--- config.mk ---
export PLATFORM = asap7
export DESIGN_NAME = sha1_core
export DESIGN_NICKNAME = d
export VERILOG_FILES = /design/src/rtl/sha1_pkg.sv /design/src/rtl/sha1_round.sv /design/src/rtl/sha1_core.sv
export SDC_FILE = /design/constraint.sdc
export NUM_CORES = 2
export LEC_CHECK = 0
export ABC_AREA = 1
export BUFFER_PORTS_ARGS = -buffer_cell BUFx2_ASAP7_75t_R
export CAP_MARGIN = 25
export CORE_UTILIZATION = 55
export CORNER = TC
export CTS_CLUSTER_DIAMETER = 40
export DETAILED_ROUTE_END_ITERATION = 7
export HOLD_SLACK_MARGIN = 15.0
export PLACE_DENSITY = 0.86
export SYNTH_ARGS = -nofsm -noshare
export SYNTH_HDL_FRONTEND = slang
export SYNTH_SLANG_ARGS = --single-unit
--- constraint.sdc ---
# times in ps, capacitances in fF
create_clock -name wb_clk_i -period 940 [get_ports wb_clk_i]
set_input_delay 94 -clock wb_clk_i [delete_from_list [all_inputs] [get_ports wb_clk_i]]
set_output_delay 94 -clock wb_clk_i [all_outputs]
set_load 0.5 [all_outputs]
--- src/rtl/sha1_pkg.sv ---
// Shared SHA-1 constants, FSM encoding and the per-round helper functions.
package sha1_pkg;

    localparam logic [159:0] SHA1_IV = 160'h67452301_EFCDAB89_98BADCFE_10325476_C3D2E1F0;

    localparam logic [31:0] K0 = 32'h5A827999;
    localparam logic [31:0] K1 = 32'h6ED9EBA1;
    localparam logic [31:0] K2 = 32'h8F1BBCDC;
    localparam logic [31:0] K3 = 32'hCA62C1D6;

    typedef enum logic [1:0] {
        ST_IDLE   = 2'd0,
        ST_ROUNDS = 2'd1,
        ST_FINAL  = 2'd2,
        ST_DONE   = 2'd3
    } sha1_state_e;

    function automatic logic [31:0] rotl(input logic [31:0] x, input int n);
        return (x << n) | (x >> (32 - n));
    endfunction

    function automatic logic [31:0] f_sel(input int t, input logic [31:0] b,
                                          input logic [31:0] c, input logic [31:0] d);
        if (t < 20)      return (b & c) | (~b & d);
        else if (t < 40) return b ^ c ^ d;
        else if (t < 60) return (b & c) | (b & d) | (c & d);
        else             return b ^ c ^ d;
    endfunction

    function automatic logic [31:0] k_sel(input int t);
        if (t < 20)      return K0;
        else if (t < 40) return K1;
        else if (t < 60) return K2;
        else             return K3;
    endfunction

endpackage

--- src/rtl/sha1_round.sv ---
// One combinational SHA-1 round: maps (a..e, W[t], t) to the next a..e.
module sha1_round
    import sha1_pkg::*;
#(
    parameter int LOOP_W = 7
) (
    input  logic [31:0]       a_i,
    input  logic [31:0]       b_i,
    input  logic [31:0]       c_i,
    input  logic [31:0]       d_i,
    input  logic [31:0]       e_i,
    input  logic [31:0]       w_i,
    input  logic [LOOP_W-1:0] t_i,
    output logic [31:0]       a_o,
    output logic [31:0]       b_o,
    output logic [31:0]       c_o,
    output logic [31:0]       d_o,
    output logic [31:0]       e_o
);

    always_comb begin
        a_o = rotl(a_i, 5) + f_sel(int'(t_i), b_i, c_i, d_i) + e_i + k_sel(int'(t_i)) + w_i;
        b_o = a_i;
        c_o = rotl(b_i, 30);
        d_o = c_i;
        e_o = d_i;
    end

endmodule

--- src/rtl/sha1_core.sv ---
// SHA-1 compression engine: one round per clock, chaining value kept across blocks.
module sha1_core
    import sha1_pkg::*;
#(
    parameter logic [159:0] IV     = SHA1_IV,
    parameter int           LOOP_W = 7
) (
    input  logic              wb_clk_i,
    input  logic              reset,
    input  logic              start,
    input  logic              init,
    input  logic [511:0]      message,
    output logic              busy,
    output logic              done,
    output logic              panic,
    output logic [LOOP_W-1:0] loop_idx,
    output logic [159:0]      digest
);

    sha1_state_e       state_q, state_d;
    logic [LOOP_W-1:0] t_q, t_d;
    logic              done_q, done_d;
    logic              panic_q, panic_d;
    logic [31:0]       h_q [5];
    logic [31:0]       h_d [5];
    logic [31:0]       v_q [5];   // working variables a..e
    logic [31:0]       v_d [5];
    logic [31:0]       w_q [16];
    logic [31:0]       w_d [16];

    logic [3:0]        w_idx;
    logic [31:0]       w_mix;
    logic [31:0]       w_t;
    logic [31:0]       rnd_v [5];
    logic              start_ok;

    // The ring slot for t holds W[t-16]; slots t+13, t+8, t+2 hold W[t-3], W[t-8], W[t-14].
    assign w_idx = t_q[3:0];
    assign w_mix = w_q[w_idx + 4'd13] ^ w_q[w_idx + 4'd8] ^ w_q[w_idx + 4'd2] ^ w_q[w_idx];
    assign w_t   = (t_q < LOOP_W'(16)) ? w_q[w_idx] : rotl(w_mix, 1);

    sha1_round #(.LOOP_W(LOOP_W)) u_round (
        .a_i (v_q[0]),
        .b_i (v_q[1]),
        .c_i (v_q[2]),
        .d_i (v_q[3]),
        .e_i (v_q[4]),
        .w_i (w_t),
        .t_i (t_q),
        .a_o (rnd_v[0]),
        .b_o (rnd_v[1]),
        .c_o (rnd_v[2]),
        .d_o (rnd_v[3]),
        .e_o (rnd_v[4])
    );

    always_comb begin
        state_d = state_q;
        t_d     = t_q;
        done_d  = done_q;
        panic_d = panic_q;
        h_d     = h_q;
        v_d     = v_q;
        w_d     = w_q;

        // A start coinciding with init is taken against the freshly loaded IV.
        start_ok = start && (init || state_q == ST_IDLE || state_q == ST_DONE);

        if (init) begin
            for (int i = 0; i < 5; i++) h_d[i] = IV[(4 - i) * 32 +: 32];
            done_d  = 1'b0;
            panic_d = 1'b0;
            t_d     = '0;
            state_d = ST_IDLE;
        end else if (start && !start_ok) begin
            panic_d = 1'b1;
        end

        if (start_ok) begin
            for (int i = 0; i < 16; i++) w_d[i] = message[32 * i +: 32];
            for (int i = 0; i < 5; i++) v_d[i] = init ? IV[(4 - i) * 32 +: 32] : h_q[i];
            done_d  = 1'b0;
            t_d     = '0;
            state_d = ST_ROUNDS;
        end else if (!init) begin
            case (state_q)
                ST_ROUNDS: begin
                    w_d[w_idx] = w_t;
                    v_d        = rnd_v;
                    if (t_q == LOOP_W'(79)) begin
                        t_d     = LOOP_W'(80);
                        state_d = ST_FINAL;
                    end else begin
                        t_d = t_q + LOOP_W'(1);
                    end
                end
                ST_FINAL: begin
                    for (int i = 0; i < 5; i++) h_d[i] = h_q[i] + v_q[i];
                    done_d  = 1'b1;
                    state_d = ST_DONE;
                end
                default: ;
            endcase
        end
    end

    always_ff @(posedge wb_clk_i) begin
        if (reset) begin
            state_q <= ST_IDLE;
            t_q     <= '0;
            done_q  <= 1'b0;
            panic_q <= 1'b0;
            for (int i = 0; i < 5; i++) begin
                h_q[i] <= IV[(4 - i) * 32 +: 32];
                v_q[i] <= '0;
            end
            for (int i = 0; i < 16; i++) w_q[i] <= '0;
        end else begin
            state_q <= state_d;
            t_q     <= t_d;
            done_q  <= done_d;
            panic_q <= panic_d;
            h_q     <= h_d;
            v_q     <= v_d;
            w_q     <= w_d;
        end
    end

    assign busy     = (state_q == ST_ROUNDS) || (state_q == ST_FINAL);
    assign done     = done_q;
    assign panic    = panic_q;
    assign loop_idx = t_q;

    // H0 sits in the low word so the bus front end reads it first.
    for (genvar gi = 0; gi < 5; gi++) begin : g_digest
        assign digest[32 * gi +: 32] = h_q[gi];
    end

endmodule

==> results_dict.tcl <==
set metrics [dict create \
    worstPathMaxFanout 39 \
    placed_cell_area_um2 983 \
    whs_ps 23.2 \
    combPwrFrac_pct 38.8 \
    reg2reg_depth 22 \
    fin_crit_ps 948 \
    cts_root_buf "BUFx8" \
    synth_comb_area_leader "compound AO/OA/AOI/OAI gates" \
    avgSynthCellArea_um2 0.116 \
    cp-end-kind "flop" \
    yosysSeqAreaShare_pct 25.8 \
    wl_m4_um 6150 \
    min_from "message[305]" \
    routed_wl_um 32700 \
    insertedDiodeCount 0 \
    syn-instance-count 8247 \
    yosysWarnings 1 \
    vias 82261 \
    ff2ff_setup_slack_ps -8 \
    core_area_um2 1720 \
    final_util_pct 58.7 \
    grt_max_degree 187 \
    fin_crit_sh_pct 101 \
    layout_common_cells "1349 x AO21x1, 1109 x INVx1, 892 x AND2x2, 841 x DFFHQNx1, 791 x AO22x1" \
    crit_start "loop_idx[2]" \
    r2r-end "v_q[157]" \
    p_seq_share_pct 34.9 \
    intPower_uw 2210 \
    start_util_pct 55.6 \
    grt_pass1_vias 72608 \
    drt-pass1-iter-count 8 \
    ys_types 41 \
    postRouteAntennaNets 0 \
    wl_per_cell_um 3.65 \
    setup.worst_path.class "flop to flop" \
    synth_flop_cell "DFFHQNx1" \
    rr_startpoint "loop_idx[2]" \
    skew_ps 20.0 \
    ioPinCount 686 \
    finalHoldViolations 0 \
    cts_buffers 49 \
    final_common_cell "AO21x1" \
    drv_cap 0 \
    arrival_ps 1042 \
    outcome "finished, violations left" \
    drv_slew 0 \
    fp.dieW_um 43.7 \
    relSlewSlack_pct 6.66 \
    switching_power_uw 1200 \
    fmax_mhz 1060 \
    top_layer "M7" \
    wl_m2_um 7820 \
    clock_sink_count 843 \
    crit_required_ps 1034 \
    start_kind "flop" \
    h-tree-depth 2 \
    async_flop_share_pct 0 \
    drcViolationCount 0 \
    synth_seq_cells 843 \
    p_leak_uw 0.906 \
    grt_usage_pct 19.6 \
    min_to "w_q[209]" \
    clkTransAtPathRegs_ps 19 \
    finalWorstSetupSlack_ps -7.55 \
    synth_compound_area_share_pct 37.4 \
    hp-class "input port to flop" \
    vdd_ir_drop_max_uv 2580 \
    io_buffers 685 \
    pwr_density_cell_nw_per_um2 3370 \
    grt-ovfl-total 0 \
    stdcell_area_um2 1010 \
    pwr-share-clk_pct 26.2 \
    routabilityCongestion 0.690 \
    synthAdderAreaFrac_pct 2.79 \
    dp_hpwl_um 24200 \
    clockBufferDepth 3 \
    synth_xor_area_share_pct 6.57 \
    syn_area_um2 954 \
    grt_pass1_wl_um 45300 \
    die_area_um2 1910 \
    row_count 153 \
    dr.first_iter.drc_count 2286 \
    viasPerCell 9.20 \
    setup_violations 1 \
    drive_gt1_share_pct 32.0 \
    m3_length_um 15800 \
    clk_latency_ps 122 \
    cts_tree "built" \
    syn_nets 8889 \
    die_y_um 43.7 \
    area_growth_pct 5.66 \
    worstMarginPinSlew_ps 299 \
    holdPathStages 3 \
    nets 9168 \
    switching_share_pct 35.2 \
    violations "setup timing" \
    synth-simple-area-share_pct 17.4 \
]
stage by stage:
| step | setup TNS [ps] | std cells | setup WS [ps] | power [uW] |
|---|---|---|---|---|
| after global routing | -2.71 | 8946 | -2.71 | 3450 |
| after global placement | -40.2 | 8834 | -21.6 | 2480 |
| after floorplan | 0 | 8247 | 6.81 | 2300 |
| after CTS | 0 | 8936 | 15.1 | 3350 |
| final | -7.55 | 8946 | -7.55 | 3400 |
| after detailed placement | -55.5 | 8834 | -27.8 | 2500 |
how the worst max path moves through the flow:
| stage | endpoint | slack [ps] | cells after the start |
|---|---|---|---|
| 2_1_floorplan | v_q[149] | 7 | 27 |
| 3_3_place_gp | v_q[149] | -22 | 27 |
| 3_5_place_dp | v_q[149] | -28 | 27 |
| 4_1_cts | v_q[149] | 15 | 26 |
| 5_1_grt | v_q[157] | -3 | 26 |
| 6_report | v_q[157] | -8 | 22 |
sequential cells by signal (all words and copies together), names as in the netlist:
| name | count |
|---|---|
| state_q | 2 |
| panic | 1 |
| digest | 160 |
| v_q | 160 |
| done | 1 |
| loop_idx | 7 |
| w_q | 512 |
per-layer routing:
metal / global-route usage, % / vias up
M1: - / 28275
M2: 36.2 / 43142
M3: 40.9 / 9196
M4: 8.99 / 1548
M5: 9.53 / 86
M6: 0.103 / 14
M7: 0.275 / -
synthesized netlist by cell type, types with 61 or more instances:
cell type	instances	area share (%)
INVx1	1118	5.1
DFFHQNx1	843	26
NAND2x1	272	2.5
NOR2x1	519	4.8
AO21x1	1349	12
OA21x2	418	4.5
AND3x1	61	0.56
AND2x2	892	8.2
XNOR2x2	65	1.1
AO22x1	791	11
XOR2x2	326	5.5
FAx1	126	2.7
OR3x1	68	0.62
AO221x1	162	2.5
AOI21x1	184	2.2
BUFx2	549	4.2
OAI21x1	141	1.7
timing repair:
item / CTS / global route
pin swaps: 1 / 10
gates resized for setup: 0 / 5
setup buffers: 2 / 8
endpoints found under the setup margin: 4 / 6
hold endpoints to repair: 12 / 0
hold buffers: 12 / 0
logic make-up after synthesis:
family,after synthesis
buffers and inverters,1740
adder cells (fa/ha/maj),133
flip-flops,843
AO/OA/AOI/OAI,3255
AND/OR/NAND/NOR,1885
XOR/XNOR,391
power groups by stage:
stage          Clock [uW]  Sequential, uW  Combinational [uW]
2_1_floorplan           0            1210                1090
6_report              893            1190                1320
4_1_cts               880            1190                1280
3_5_place_dp            0            1220                1270
5_1_grt               911            1190                1350
3_3_place_gp            0            1220                1260
worst max-delay path: stages (launching register included):
cell	delay (ps)
DFFHQNx1	78
NOR2x2	56
INVx3	41
OAI21x1	31
INVx2	42
BUFx3	61
OA21x2	42
AO21x1	24
AO22x1	30
XOR2x2	28
XOR2x2	32
AO21x1	47
FAx1	92
XOR2x2	45
AND2x2	28
AND2x2	25
AO221x1	32
AO221x1	39
OA21x2	29
NOR2x1	11
XOR2x2	28
NOR2x1	11
OA21x2	28
cell type report:
cell class / instances / area [um2]
fill: 8303 / 709
sequential: 843 / 246
multi-input combinational: 5664 / 613
clock inverter: 16 / 2.89
timing repair buffer: 841 / 66.1
tap: 383 / 11.2
clock buffer: 72 / 19.9
inverter: 1127 / 49.7
Note: power is estimated with default switching activity, not from simulation.
